**src/rtl/shift_window_ctrl_if.sv**
```systemverilog
// Stream, window and datapath signals of the shift-window controller.
// The controller sits on the slave side; the driving environment uses master.
interface shift_window_ctrl_if;
    logic        in_valid;
    logic        in_ready;
    logic [31:0] in_data;
    logic        in_sof;
    logic        sp_write_en;
    logic [31:0] sp_data_in;
    logic        win_valid;
    logic        win_ready;
    logic [7:0]  win_row;
    logic [6:0]  win_col;
    logic        frame_done;
    logic        sof_err;

    // Handshakes: a word moves when in_valid & in_ready on a rising clk edge;
    // a window is consumed when win_valid & win_ready on a rising clk edge.
    // Valids hold their payload stable until the matching ready is seen.
    modport slave (
        input  in_valid, in_data, in_sof, win_ready,
        output in_ready, sp_write_en, sp_data_in, win_valid, win_row, win_col,
               frame_done, sof_err
    );

    modport master (
        output in_valid, in_data, in_sof, win_ready,
        input  in_ready, sp_write_en, sp_data_in, win_valid, win_row, win_col,
               frame_done, sof_err
    );
endinterface

```
**src/rtl/shift_window_ctrl.sv**
```systemverilog
// Sequences the three-line shift datapath: one shift per accepted word, tracks
// row/column and flags windows that hold three real lines of the current frame.
module shift_window_ctrl #(
    parameter int WORDS_PER_LINE  = 84,
    parameter int LINES_PER_FRAME = 240
) (
    input  logic                 clk,
    input  logic                 reset,
    shift_window_ctrl_if.slave   bus,
    output logic [1:0]           dbg_state
);
    typedef enum logic [1:0] {
        IDLE = 2'd0,
        RUN  = 2'd1,
        DONE = 2'd2
    } state_e;

    localparam logic [6:0] COL_LAST = 7'(WORDS_PER_LINE - 1);
    localparam logic [7:0] ROW_LAST = 8'(LINES_PER_FRAME - 1);

    state_e      state_q, state_d;
    logic [7:0]  row_q, row_d;
    logic [6:0]  col_q, col_d;
    logic        win_valid_q, win_valid_d;
    logic [7:0]  win_row_q, win_row_d;
    logic [6:0]  win_col_q, win_col_d;
    logic        frame_done_q, frame_done_d;
    logic        sof_err_q, sof_err_d;

    logic        in_ready;
    logic        accept;
    logic        shift;
    logic [7:0]  word_row;
    logic [6:0]  word_col;

    // An unconsumed window blocks input so the datapath cannot shift under it.
    assign in_ready = !reset && (state_q != DONE) && !(win_valid_q && !bus.win_ready);
    assign accept   = bus.in_valid && in_ready;
    assign shift    = accept && ((state_q == RUN) || ((state_q == IDLE) && bus.in_sof));

    always_comb begin
        state_d      = state_q;
        row_d        = row_q;
        col_d        = col_q;
        win_valid_d  = win_valid_q;
        win_row_d    = win_row_q;
        win_col_d    = win_col_q;
        frame_done_d = 1'b0;
        sof_err_d    = 1'b0;
        word_row     = row_q;
        word_col     = col_q;

        if (bus.in_sof) begin
            word_row = 8'd0;
            word_col = 7'd0;
        end

        if (win_valid_q && bus.win_ready) begin
            win_valid_d = 1'b0;
        end

        case (state_q)
            IDLE: if (shift) state_d = RUN;
            RUN:  if (accept && bus.in_sof) sof_err_d = 1'b1;
            DONE: begin
                if (!win_valid_q) begin
                    frame_done_d = 1'b1;
                    state_d      = IDLE;
                end
            end
            default: state_d = IDLE;
        endcase

        if (shift) begin
            // Col 0 straddles a line boundary; rows 0-1 still expose stale lines.
            win_valid_d = (word_row >= 8'd2) && (word_col != 7'd0);
            win_row_d   = word_row;
            win_col_d   = word_col;
            if (word_col == COL_LAST) begin
                col_d = 7'd0;
                row_d = word_row + 8'd1;
                if (word_row == ROW_LAST) begin
                    state_d = DONE;
                    row_d   = 8'd0;
                end
            end else begin
                col_d = word_col + 7'd1;
                row_d = word_row;
            end
        end
    end

    always_ff @(posedge clk) begin
        if (reset) begin
            state_q      <= IDLE;
            row_q        <= 8'd0;
            col_q        <= 7'd0;
            win_valid_q  <= 1'b0;
            win_row_q    <= 8'd0;
            win_col_q    <= 7'd0;
            frame_done_q <= 1'b0;
            sof_err_q    <= 1'b0;
        end else begin
            state_q      <= state_d;
            row_q        <= row_d;
            col_q        <= col_d;
            win_valid_q  <= win_valid_d;
            win_row_q    <= win_row_d;
            win_col_q    <= win_col_d;
            frame_done_q <= frame_done_d;
            sof_err_q    <= sof_err_d;
        end
    end

    assign bus.in_ready    = in_ready;
    assign bus.sp_write_en = shift;
    assign bus.sp_data_in  = bus.in_data;
    assign bus.win_valid   = win_valid_q;
    assign bus.win_row     = win_row_q;
    assign bus.win_col     = win_col_q;
    assign bus.frame_done  = frame_done_q;
    assign bus.sof_err     = sof_err_q;
    assign dbg_state       = state_q;
endmodule

```
**src/flat_wrapper.sv**
```systemverilog
// flat-port wrapper written by rule: the top's interface ports become plain ports
module shift_window_ctrl_flat 
#(
    parameter int WORDS_PER_LINE  = 84,
    parameter int LINES_PER_FRAME = 240
)
  (clk, reset, dbg_state, bus_in_valid, bus_in_data, bus_in_sof, bus_win_ready, bus_in_ready, bus_sp_write_en, bus_sp_data_in, bus_win_valid, bus_win_row, bus_win_col, bus_frame_done, bus_sof_err);
  shift_window_ctrl_if bus_i ();
  input  logic clk;
  input  logic reset;
  output logic [1:0] dbg_state;
  input wire logic [$bits(bus_i.in_valid)-1:0] bus_in_valid;
  input wire logic [$bits(bus_i.in_data)-1:0] bus_in_data;
  input wire logic [$bits(bus_i.in_sof)-1:0] bus_in_sof;
  input wire logic [$bits(bus_i.win_ready)-1:0] bus_win_ready;
  output wire logic [$bits(bus_i.in_ready)-1:0] bus_in_ready;
  output wire logic [$bits(bus_i.sp_write_en)-1:0] bus_sp_write_en;
  output wire logic [$bits(bus_i.sp_data_in)-1:0] bus_sp_data_in;
  output wire logic [$bits(bus_i.win_valid)-1:0] bus_win_valid;
  output wire logic [$bits(bus_i.win_row)-1:0] bus_win_row;
  output wire logic [$bits(bus_i.win_col)-1:0] bus_win_col;
  output wire logic [$bits(bus_i.frame_done)-1:0] bus_frame_done;
  output wire logic [$bits(bus_i.sof_err)-1:0] bus_sof_err;
  assign bus_i.in_valid = bus_in_valid;
  assign bus_i.in_data = bus_in_data;
  assign bus_i.in_sof = bus_in_sof;
  assign bus_i.win_ready = bus_win_ready;
  assign bus_in_ready = bus_i.in_ready;
  assign bus_sp_write_en = bus_i.sp_write_en;
  assign bus_sp_data_in = bus_i.sp_data_in;
  assign bus_win_valid = bus_i.win_valid;
  assign bus_win_row = bus_i.win_row;
  assign bus_win_col = bus_i.win_col;
  assign bus_frame_done = bus_i.frame_done;
  assign bus_sof_err = bus_i.sof_err;
  shift_window_ctrl #(.WORDS_PER_LINE(WORDS_PER_LINE), .LINES_PER_FRAME(LINES_PER_FRAME)) u_core (.clk(clk), .reset(reset), .bus(bus_i), .dbg_state(dbg_state));
endmodule
```
**config.mk**
```make
export PLATFORM = asap7
export DESIGN_NAME = shift_window_ctrl_flat
export DESIGN_NICKNAME = d
export VERILOG_FILES = /design/src/rtl/shift_window_ctrl_if.sv /design/src/rtl/shift_window_ctrl.sv /design/src/flat_wrapper.sv
export SDC_FILE = /design/constraint.sdc
export NUM_CORES = 1
export LEC_CHECK = 0
export ABC_AREA = 1
export BUFFER_PORTS_ARGS = -buffer_cell BUFx2_ASAP7_75t_R
export CAP_MARGIN = 20
export CORE_ASPECT_RATIO = 2
export CORE_MARGIN = 1.2
export CORE_UTILIZATION = 55
export CORNER = BC
export DETAILED_ROUTE_END_ITERATION = 6
export PLACE_DENSITY = 0.9
export SYNTH_ARGS = -nofsm -noshare
export SYNTH_HDL_FRONTEND = slang
export SYNTH_SLANG_ARGS = --single-unit
```
**constraint.sdc**
```tcl
# times in ps, capacitances in fF
create_clock -name clk -period 381 [get_ports clk]
set_clock_uncertainty 10 [all_clocks]
set_input_delay 38.1 -clock clk [delete_from_list [all_inputs] [get_ports clk]]
set_output_delay 38.1 -clock clk [all_outputs]
set_load 2 [all_outputs]
```
==> results of run 1 <==
worst max path at each step:
stage,from,endpoint,depth (start not counted)
floorplan,u_core.dbg_state[0],bus_sp_write_en,5
global route,u_core.dbg_state[0],bus_sp_write_en,5
detailed placement,bus_in_sof,u_core.bus.win_row[2],8
global placement,bus_in_sof,u_core.bus.win_row[2],8
CTS,u_core.dbg_state[0],bus_sp_write_en,5
finish,u_core.dbg_state[0],bus_sp_write_en,5
registers in the layout, indices dropped and copies added, names as in the netlist:
name                   count
u_core.bus.win_row         8
u_core.bus.win_col         7
u_core.bus.win_valid       1
u_core.bus.frame_done      1
u_core.row_q               8
u_core.bus.sof_err         1
u_core.col_q               7
u_core.dbg_state           2
stage by stage:
| step | hold WS, ps | std cells | area (sq um) |
|---|---|---|---|
| 6_report | 10.73 | 340 | 33.05 |
| 5_1_grt | 10.85 | 340 | 33.05 |
| 3_5_place_dp | 30.41 | 332 | 32.38 |
| 3_3_place_gp | 30.28 | 332 | 32.38 |
| 4_1_cts | 9.779 | 340 | 33.05 |
| 2_1_floorplan | 28.93 | 269 | 31.55 |
cell usage after synthesis:
master and count:
AND3x1 4, AOI22x1 1, INVx2 4, OR4x1 1, NOR2x2 5, OA21x2 20
AOI211x1 1, INVx4 1, AND4x1 3, NOR2x1 24, NOR3x2 1, AND3x2 1
NAND2x2 3, AND2x2 3, NOR3x1 1, DFFHQNx1 35, BUFx2 37, OA211x2 5
OAI22x1 1, AO21x1 16, AOI21x1 18, BUFx3 3, OAI21x1 4, NAND3x1 4
BUFx12f 1, INVx1 38, XOR2x2 6, XNOR2x2 1, BUFx6f 2, NAND2x1 25
report_power, final:
part | switching (mW) | internal (mW)
Sequential | 0.00453 | 0.145
Combinational | 0.0243 | 0.0180
Clock | 0.0472 | 0.0335
Total | 0.0760 | 0.197
routing by layer:
layer	part of all wire	global-route usage	up-vias	wire (um)
M1	-	-	796	-
M7	0	0	-	0
M3	0.58	0.1547	68	298
M2	0.29	0.1014	998	151
M4	0.072	0.02309	85	37
M6	0	0	0	0
M5	0.049	0.03039	0	25
layout make-up:
type,count,area [sq um]
fillers,308,22.67
flip-flops and latches,35,10.21
multi-input cells,148,15.85
inverters,43,1.983
well taps,78,2.274
clock buffers,8,0.6707
repair buffers,28,2.070
cells by family (layout without fill, tap and decap cells):
logic type / count (synthesis) / after routing / share of synthesized area
buf+inv: 86 / 79 / 0.1742
simple gates: 75 / 75 / 0.2431
compound gates: 66 / 66 / 0.2237
flops: 35 / 35 / 0.3235
xor+xnor: 7 / 7 / 0.03558
worst max-delay path, stage by stage, from the launching register on:
cell      delay [ps]
DFFHQNx1          53
INVx2             11
NOR2x1            13
OR4x1             33
NOR2x2            46
BUFx2             28
==> impl_results.md, run 1 <==
* Reg-to-Reg End: u_core.row_q[4]
* GRT overflow at 0
* Tightest Pin Transition at 114.5 ps
* Worst min path class: in -> reg
* Die Span Y at 13.11 um
* Global placer's final weighted congestion at 0.5010
* Hold violation total from the final report at 0
* CTS sink cnt at 35
* Vias per cell at 5.726
* Reg2Reg Launch Point: u_core.bus.win_valid
* I/O Buffers at 26
* Relative slew slack at 0.6421
* Share of post-route cells with drive strength above 1 at 0.3282
* Core area at 55.72 sq um
* Vias in the first global route at 1937
* CTS Buf Count at 5
* TritonCTS clock tree: done
* Synth Cell Area at 31.55 sq um
* Layout Nets at 298
* Sequential share of the synthesized area at 0.3235
* Reg2Reg Depth at 8
* H-tree depth at 2
* Worst path required time at 333 ps
* DP Worst Slack at 98.98 ps
* Yosys top cell area share at 0.3235
* Pwr Density at 8247 nW/um^2
* Clk pin slew, worst setup/hold paths at 24 ps
* Tot GR Track Use at 0.06479
* DRT iter0 DRCs at 22
* WS Path Type: reg -> out
* Net Count, Synth at 306
* Fin worst setup slack at 100.4 ps
* Max-slew violation count at 0
* Min Tclk post-route at 280.6 ps
* Clock Tree Buf Depth at 2
* Commonest non-fill, non-tap cell in the layout: INVx1
* Leading cell types in the layout, fill and taps excluded: INVx1 (38), DFFHQNx1 (35), BUFx2 (32), NAND2x1 (25), NOR2x1 (24)
* Status: finished, final reports clean
* Cell count after synthesis at 269
* Total negative slack at 0 ps
* Drt total wl at 512 um
* VDD IR max at 3.347 mV
* Post-synth cell types at 30
* Final Cycle Share at 0.7364
* RSZ-0062 raised after global routing: false
* P&R area growth vs syn at 4.760%
* Yosys warnings at 1
* WL/cell at 1.506 um
* Leakage at 19.11 nW
* Pin count of the biggest net entering global routing at 29
* Hold Path Sink: u_core.bus.win_valid
* Vias post-DR at 1947
* Worst setup EP type: output port
* Post-CTS Setup Repair Bufs at 0
* Area leader, netlist: DFFHQNx1
* Routed Antenna Nets at 0
* Crit start category: register
* Hold Crit Depth at 4
* CTS Root Cell: BUFx2
* Drc violations at 0
* Rows at 39
* I/O Pins at 91
* Worst hold start: bus_win_ready
* Post-layout util at 0.5931
* Register bit total from synthesis at 35
* Die width at 7.755 um
* Final setup fails at 0
* Ant diodes at 0
* Crit Path Max Fanout at 28
* Full die area at 101.7 sq um
* Initial core utilization at 0.5662
* FMAX at 3.564 GHz
* Total chip power at 0.2726 mW
* Global-route wire length before repair at 843 um
* Reg2Reg Setup Slack at 128 ps
* Worst Path Arrival at 232 ps
* Post-cts resize count at 0
* Max_cap viols at 0
* Synth Area per Inst at 0.1173 sq um
* Drt first pass iters at 2
* # hold bufs at CTS at 0
* Top cells by area, synth: DFFHQNx1 (32%), BUFx2 (8.5%), NAND2x1 (6.9%)
* DP Wirelength at 403.7 um
* Worst skew pair latency at 39 ps
(Power assumes the default switching activity.)
==> run 2, diff against run 1 <==
--- a/config.mk
+++ b/config.mk
@@ -5,15 +5,15 @@
 export SDC_FILE = /design/constraint.sdc
 export NUM_CORES = 1
 export LEC_CHECK = 0
-export ABC_AREA = 1
+export ABC_AREA = 0
 export BUFFER_PORTS_ARGS = -buffer_cell BUFx2_ASAP7_75t_R
 export CAP_MARGIN = 20
 export CORE_ASPECT_RATIO = 2
 export CORE_MARGIN = 1.2
-export CORE_UTILIZATION = 55
+export CORE_UTILIZATION = 50
 export CORNER = BC
 export DETAILED_ROUTE_END_ITERATION = 6
-export PLACE_DENSITY = 0.9
+export PLACE_DENSITY = 0.84
 export SYNTH_ARGS = -nofsm -noshare
 export SYNTH_HDL_FRONTEND = slang
 export SYNTH_SLANG_ARGS = --single-unit
==> constraint.sdc (replaced) <==
# times in ps, capacitances in fF
create_clock -name clk -period 260 [get_ports clk]
set_clock_uncertainty 10 [all_clocks]
set_input_delay 26 -clock clk [delete_from_list [all_inputs] [get_ports clk]]
set_output_delay 26 -clock clk [all_outputs]
set_load 2 [all_outputs]
==> impl_results.md, run 2 <==
* Status: finished, final reports clean
* Cell count after synthesis at 254
* Hold violation total from the final report at 0
* Largest family of logic cells by synthesized area: compound AO/OA/AOI/OAI gates
* Final setup fails at 0
* Worst path max stage delay at 46 ps
* Synth Area per Inst at 0.1177 sq um
* Drt total wl at 523 um
* Hold_ws at 3.401 ps
* CTS sink cnt at 35
* Final Cycle Share at 0.9669
* Drc violations at 0
* Max_cap viols at 0
* Reg2Reg Setup Slack at 41 ps
* Leading cell types in the layout, fill and taps excluded: DFFHQNx1 (35), BUFx2 (34), INVx1 (29), AO21x1 (22), AOI21x1 (19)
* Post-layout util at 0.5603
* CTS Root Cell: BUFx2
* Yosys top cell area share at 0.3413
* Global-route wire length before repair at 853 um
* Hold Crit Depth at 3
* FILL cells at 321
* Leakage at 18.47 nW
* Reg2Reg Launch Point: u_core.bus.win_valid
* DRT iter0 DRCs at 61
* Pin count of the biggest net entering global routing at 25
* CP max-delay cell: DFFHQNx1
* Most common cell in the netlist: BUFx2
* Total negative slack at 0 ps
* I/O Buffers at 26
* WP buf/inv at 2
* Post-CTS Setup Repair Bufs at 0
* Ys flop type: DFFHQNx1
* WS Path Type: reg -> out
* Total chip power at 0.3653 mW
* Routed Antenna Nets at 0
* H-tree depth at 2
* Top cells by area, synth: DFFHQNx1 (34%), BUFx2 (11%), AOI21x1 (7.4%)
* Min Tclk post-route at 251.4 ps
* Register bit total from synthesis at 35
* Synth Cell Area at 29.90 sq um
* Max-slew violation count at 0
* CTS Buf Count at 5
* Drt first pass iters at 2
* Worst min path class: in -> reg
* Global placer's final weighted congestion at 0.5089
* Clock Tree Buf Depth at 2
* Design area at 31.86 sq um
* DP Wirelength at 396.6 um
* Post-synthesis simple-gate area fraction at 0.2092
* Vias per cell at 6.227
* Ant diodes at 0
* Net Count, Synth at 291
* VDD IR max at 6.165 mV
* Reg2Reg Depth at 6
* Worst Path Arrival at 215 ps
* RSZ-0062 raised after global routing: false
* Worst path required time at 224 ps
* Sequential share of the synthesized area at 0.3413
* Pwr Density at 11470 nW/um^2
* P&R area growth vs syn at 6.532%
* Worst setup EP type: output port
* Tightest Pin Transition at 85.69 ps
* Compound-Gate Fraction of Synth Area at 0.2560
* CP Capture Point: bus_sp_write_en
* Core area at 56.86 sq um
* Crit Path Max Fanout at 17
* Rows at 39
* Clk pin slew, worst setup/hold paths at 24 ps
* Full die area at 104.9 sq um
* Crit start category: register
* Die width at 7.868 um
* WL/cell at 1.604 um
* Yosys warnings at 1
* Layout Nets at 284
* Worst skew pair latency at 39 ps
* FMAX at 3.978 GHz
* Tot GR Track Use at 0.06396
* GRT overflow at 0
* XOR/XNOR Fraction of Synth Area at 0.01658
* Area leader, netlist: DFFHQNx1
* DP Area at 31.01 sq um
* Relative slew slack at 0.7322
* Worst setup path start: u_core.bus.win_valid
* TritonCTS clock tree: done
* Critical path's top delay family: simple AND/OR/NAND/NOR gates
* Share of post-route cells with drive strength above 1 at 0.3065
* Async SR Flop Fraction at 0
* Die Span Y at 13.34 um
* Reg-to-Reg End: u_core.row_q[3]
* Adder-cell share of the synthesized area at 0
* Synth cell count leaders: BUFx2 (46), DFFHQNx1 (35), INVx1 (29), AO21x1 (22), AOI21x1 (19)
* Worst-path cell chain: OR2x2, OA211x2, NAND2x2, INVx4, BUFx2
* Worst path depth at 5
* Vias in the first global route at 1937
* I/O Pins at 91
* Commonest non-fill, non-tap cell in the layout: DFFHQNx1
* Vias post-DR at 2030
* Initial core utilization at 0.5259
* Post-synth cell types at 29
## run 2: per-stage QoR
stage               worst slack (ps)  cells
floorplan                      55.61    254
global placement               41.41    316
detailed placement             35.69    316
CTS                            4.713    326
global route                0.007799    326
finish                         8.607    326
## run 2: worst min path at each step
stage	startpoint	end	slack, ps
after floorplan	bus_in_valid	u_core.bus.sof_err	22
after global placement	u_core.bus.win_row[3]	u_core.bus.win_row[3]	30
after detailed placement	u_core.bus.win_col[1]	u_core.bus.win_col[1]	31
after CTS	reset	u_core.row_q[1]	1
after global routing	bus_in_valid	u_core.bus.sof_err	0.7
final	reset	u_core.row_q[1]	3
## run 2: what timing repair did
action	4_1_cts	5_1_grt
gates resized for setup	1	1
hold buffers	2	0
gates cloned	0	0
hold endpoints to repair	2	0
pin swaps	0	1
setup endpoints to repair	1	1
## run 2: metal layers
layer | global-route usage | wire, um | share of wire
M7 | 0 | 0 | 0
M5 | 0.03708 | 28 | 0.054
M3 | 0.1461 | 300 | 0.57
M6 | 0.001894 | 0 | 0
M2 | 0.1060 | 160 | 0.31
M4 | 0.01666 | 33 | 0.063
## run 2: cells by family after synthesis
family,count (synthesis)
buffers and inverters,83
AOI/OAI and AO/OA,68
and+or+nand+nor,65
DFF,35
xor gates and xnor gates,3
## run 2: final cells by class
type | count | area [sq um] | share of cell area
inverters | 32 | 1.473 | 0.04622
repair buffers | 37 | 2.829 | 0.08879
flip-flops and latches | 35 | 10.21 | 0.3204
well taps | 78 | 2.274 | 0.07140
multi-input cells | 136 | 14.41 | 0.4522
clock buffers | 8 | 0.6707 | 0.02105
## run 2: where the power goes
group	internal, mW	switching (mW)
clock network	0.0491	0.0670
logic	0.0159	0.0266
registers	0.205	0.00165
total	0.270	0.0952
## run 2: tightest hold or removal path: stages
cell and delay, ps:
BUFx2 12, INVx2 12, AND3x1 14
==> run 3, diff against run 2 <==
--- a/config.mk
+++ b/config.mk
@@ -8,9 +8,11 @@
 export ABC_AREA = 0
 export BUFFER_PORTS_ARGS = -buffer_cell BUFx2_ASAP7_75t_R
 export CAP_MARGIN = 20
+export CELL_PAD_IN_SITES_DETAIL_PLACEMENT = 0
+export CELL_PAD_IN_SITES_GLOBAL_PLACEMENT = 1
 export CORE_ASPECT_RATIO = 2
 export CORE_MARGIN = 1.2
-export CORE_UTILIZATION = 50
+export CORE_UTILIZATION = 37
 export CORNER = BC
 export DETAILED_ROUTE_END_ITERATION = 6
 export PLACE_DENSITY = 0.84
==> impl_results.md, run 3 (same netlist as run 2, synthesis figures left out) <==
* Status: finished, final reports clean
* Global-route wire length before repair at 929 um
* Crit start category: register
* Drc violations at 0
* Rows at 46
* Pwr Density at 12000 nW/um^2
* Crit Path Max Fanout at 17
* Share of post-route cells with drive strength above 1 at 0.3092
* VDD IR max at 2.179 mV
* Global placer's final weighted congestion at 0.4824
* Worst setup EP type: output port
* CTS Root Cell: BUFx4
* Hold violation total from the final report at 0
* FILL cells at 426
* Final Cycle Share at 0.9555
* Initial core utilization at 0.3844
* Leakage at 18.75 nW
* RSZ-0062 raised after global routing: false
* Ant diodes at 0
* Vias post-DR at 2115
* FMAX at 4.025 GHz
* Max_cap viols at 0
* CTS Buf Count at 5
* WL/cell at 1.724 um
* I/O Pins at 91
* WS Path Type: reg -> out
* Worst skew pair latency at 41 ps
* Drt total wl at 588 um
* Min Tclk post-route at 248.4 ps
* Total chip power at 0.3901 mW
* P&R area growth vs syn at 8.677%
* Clock Tree Buf Depth at 2
* Post-CTS Setup Repair Bufs at 0
* Die Span Y at 15.11 um
* Die width at 8.756 um
* DP Wirelength at 438.4 um
* GRT overflow at 0
* M3 GRT Util at 0.1370
* Worst min path class: in -> reg
* Layout Nets at 285
* TritonCTS clock tree: done
* M2 Use GR at 0.09073
* Full die area at 132.3 sq um
* Tot GR Track Use at 0.05646
* Worst Path Arrival at 212 ps
* GRT Max-Usage Layer: M3
* Grt M4 use at 0.009580
* Commonest non-fill, non-tap cell in the layout: DFFHQNx1
* Leading cell types in the layout, fill and taps excluded: DFFHQNx1 (35), INVx1 (29), BUFx2 (29), AO21x1 (22), AOI21x1 (19)
* Routed Antenna Nets at 0
* CTS sink cnt at 35
* DRT iter0 DRCs at 43
* Max-slew violation count at 0
* Drt first pass iters at 2
* Vias in the first global route at 1951
* Total negative slack at 0 ps
* Clk pin slew, worst setup/hold paths at 16 ps
* Pin count of the biggest net entering global routing at 25
* Final setup fails at 0
* H-tree depth at 2
* Relative slew slack at 0.7146
* Core area at 77.80 sq um
* Vias per cell at 6.202
* Tightest Pin Transition at 91.33 ps
* I/O Buffers at 26
* Worst path required time at 224 ps
## run 3: changes by cell type in the layout (fill, tap and decap cells not counted), sizes merged
cell / delta
BUF: +1
## run 3: path summary, 6_finish.rpt
kind	startpoint	endpoint	depth (start not counted)	slack, ps
min reg2reg	u_core.dbg_state[0]	u_core.bus.frame_done	1	30
max reg2reg	u_core.col_q[4]	u_core.row_q[6]	5	45
max	u_core.bus.win_valid	bus_sp_write_en	5	12
min	bus_in_valid	u_core.bus.sof_err	3	2
## run 3: area by class of cell
cell class | count | area [sq um] | area share
Clock buffer | 8 | 0.8165 | 0.02512
Inverter | 32 | 1.473 | 0.04531
Multi-Input combinational cell | 136 | 14.41 | 0.4432
Sequential cell | 35 | 10.21 | 0.3140
Tap cell | 92 | 2.683 | 0.08255
Timing Repair Buffer | 38 | 2.916 | 0.08973
## run 3: power breakdown
group / internal [mW] / switching (mW)
Sequential: 0.206 / 0.00170
Clock: 0.0694 / 0.0693
Combinational: 0.0162 / 0.0272
Total: 0.292 / 0.0982
## run 3: what timing repair did
item | 4_1_cts | 5_1_grt
setup endpoints to repair | 0 | 1
endpoints found under the hold margin | 2 | 0
hold buffers | 2 | 0
gates resized for setup | 0 | 2
## run 3: critical path, stage by stage, from the launching register on
cell	delay, ps
DFFHQNx1	44
OR2x2	22
OA211x2	31
NAND2x2	26
INVx4	22
BUFx2	22
## run 3: per-layer routing
layer / wire [um] / vias up
M6: 0 / 0
M7: 0 / -
M4: 25 / 82
M3: 344 / 88
M2: 185 / 1122
M5: 31 / 2
M1: - / 821
## run 3: metrics by stage
| step | instances | cell area [sq um] | utilization | worst slack [ps] | hold slack [ps] |
|---|---|---|---|---|---|
| 2_1_floorplan | 254 | 29.90 | - | 55.61 | 21.67 |
| 3_3_place_gp | 331 | 31.51 | 0.4050 | 41.69 | 30.39 |
| 3_5_place_dp | 331 | 31.51 | 0.4050 | 36.95 | 30.87 |
| 4_1_cts | 341 | 32.47 | 0.4174 | 0.01163 | 0.7100 |
| 5_1_grt | 341 | 32.50 | 0.4177 | 3.776 | 0.3887 |
| 6_report | 341 | 32.50 | 0.4177 | 11.56 | 1.739 |
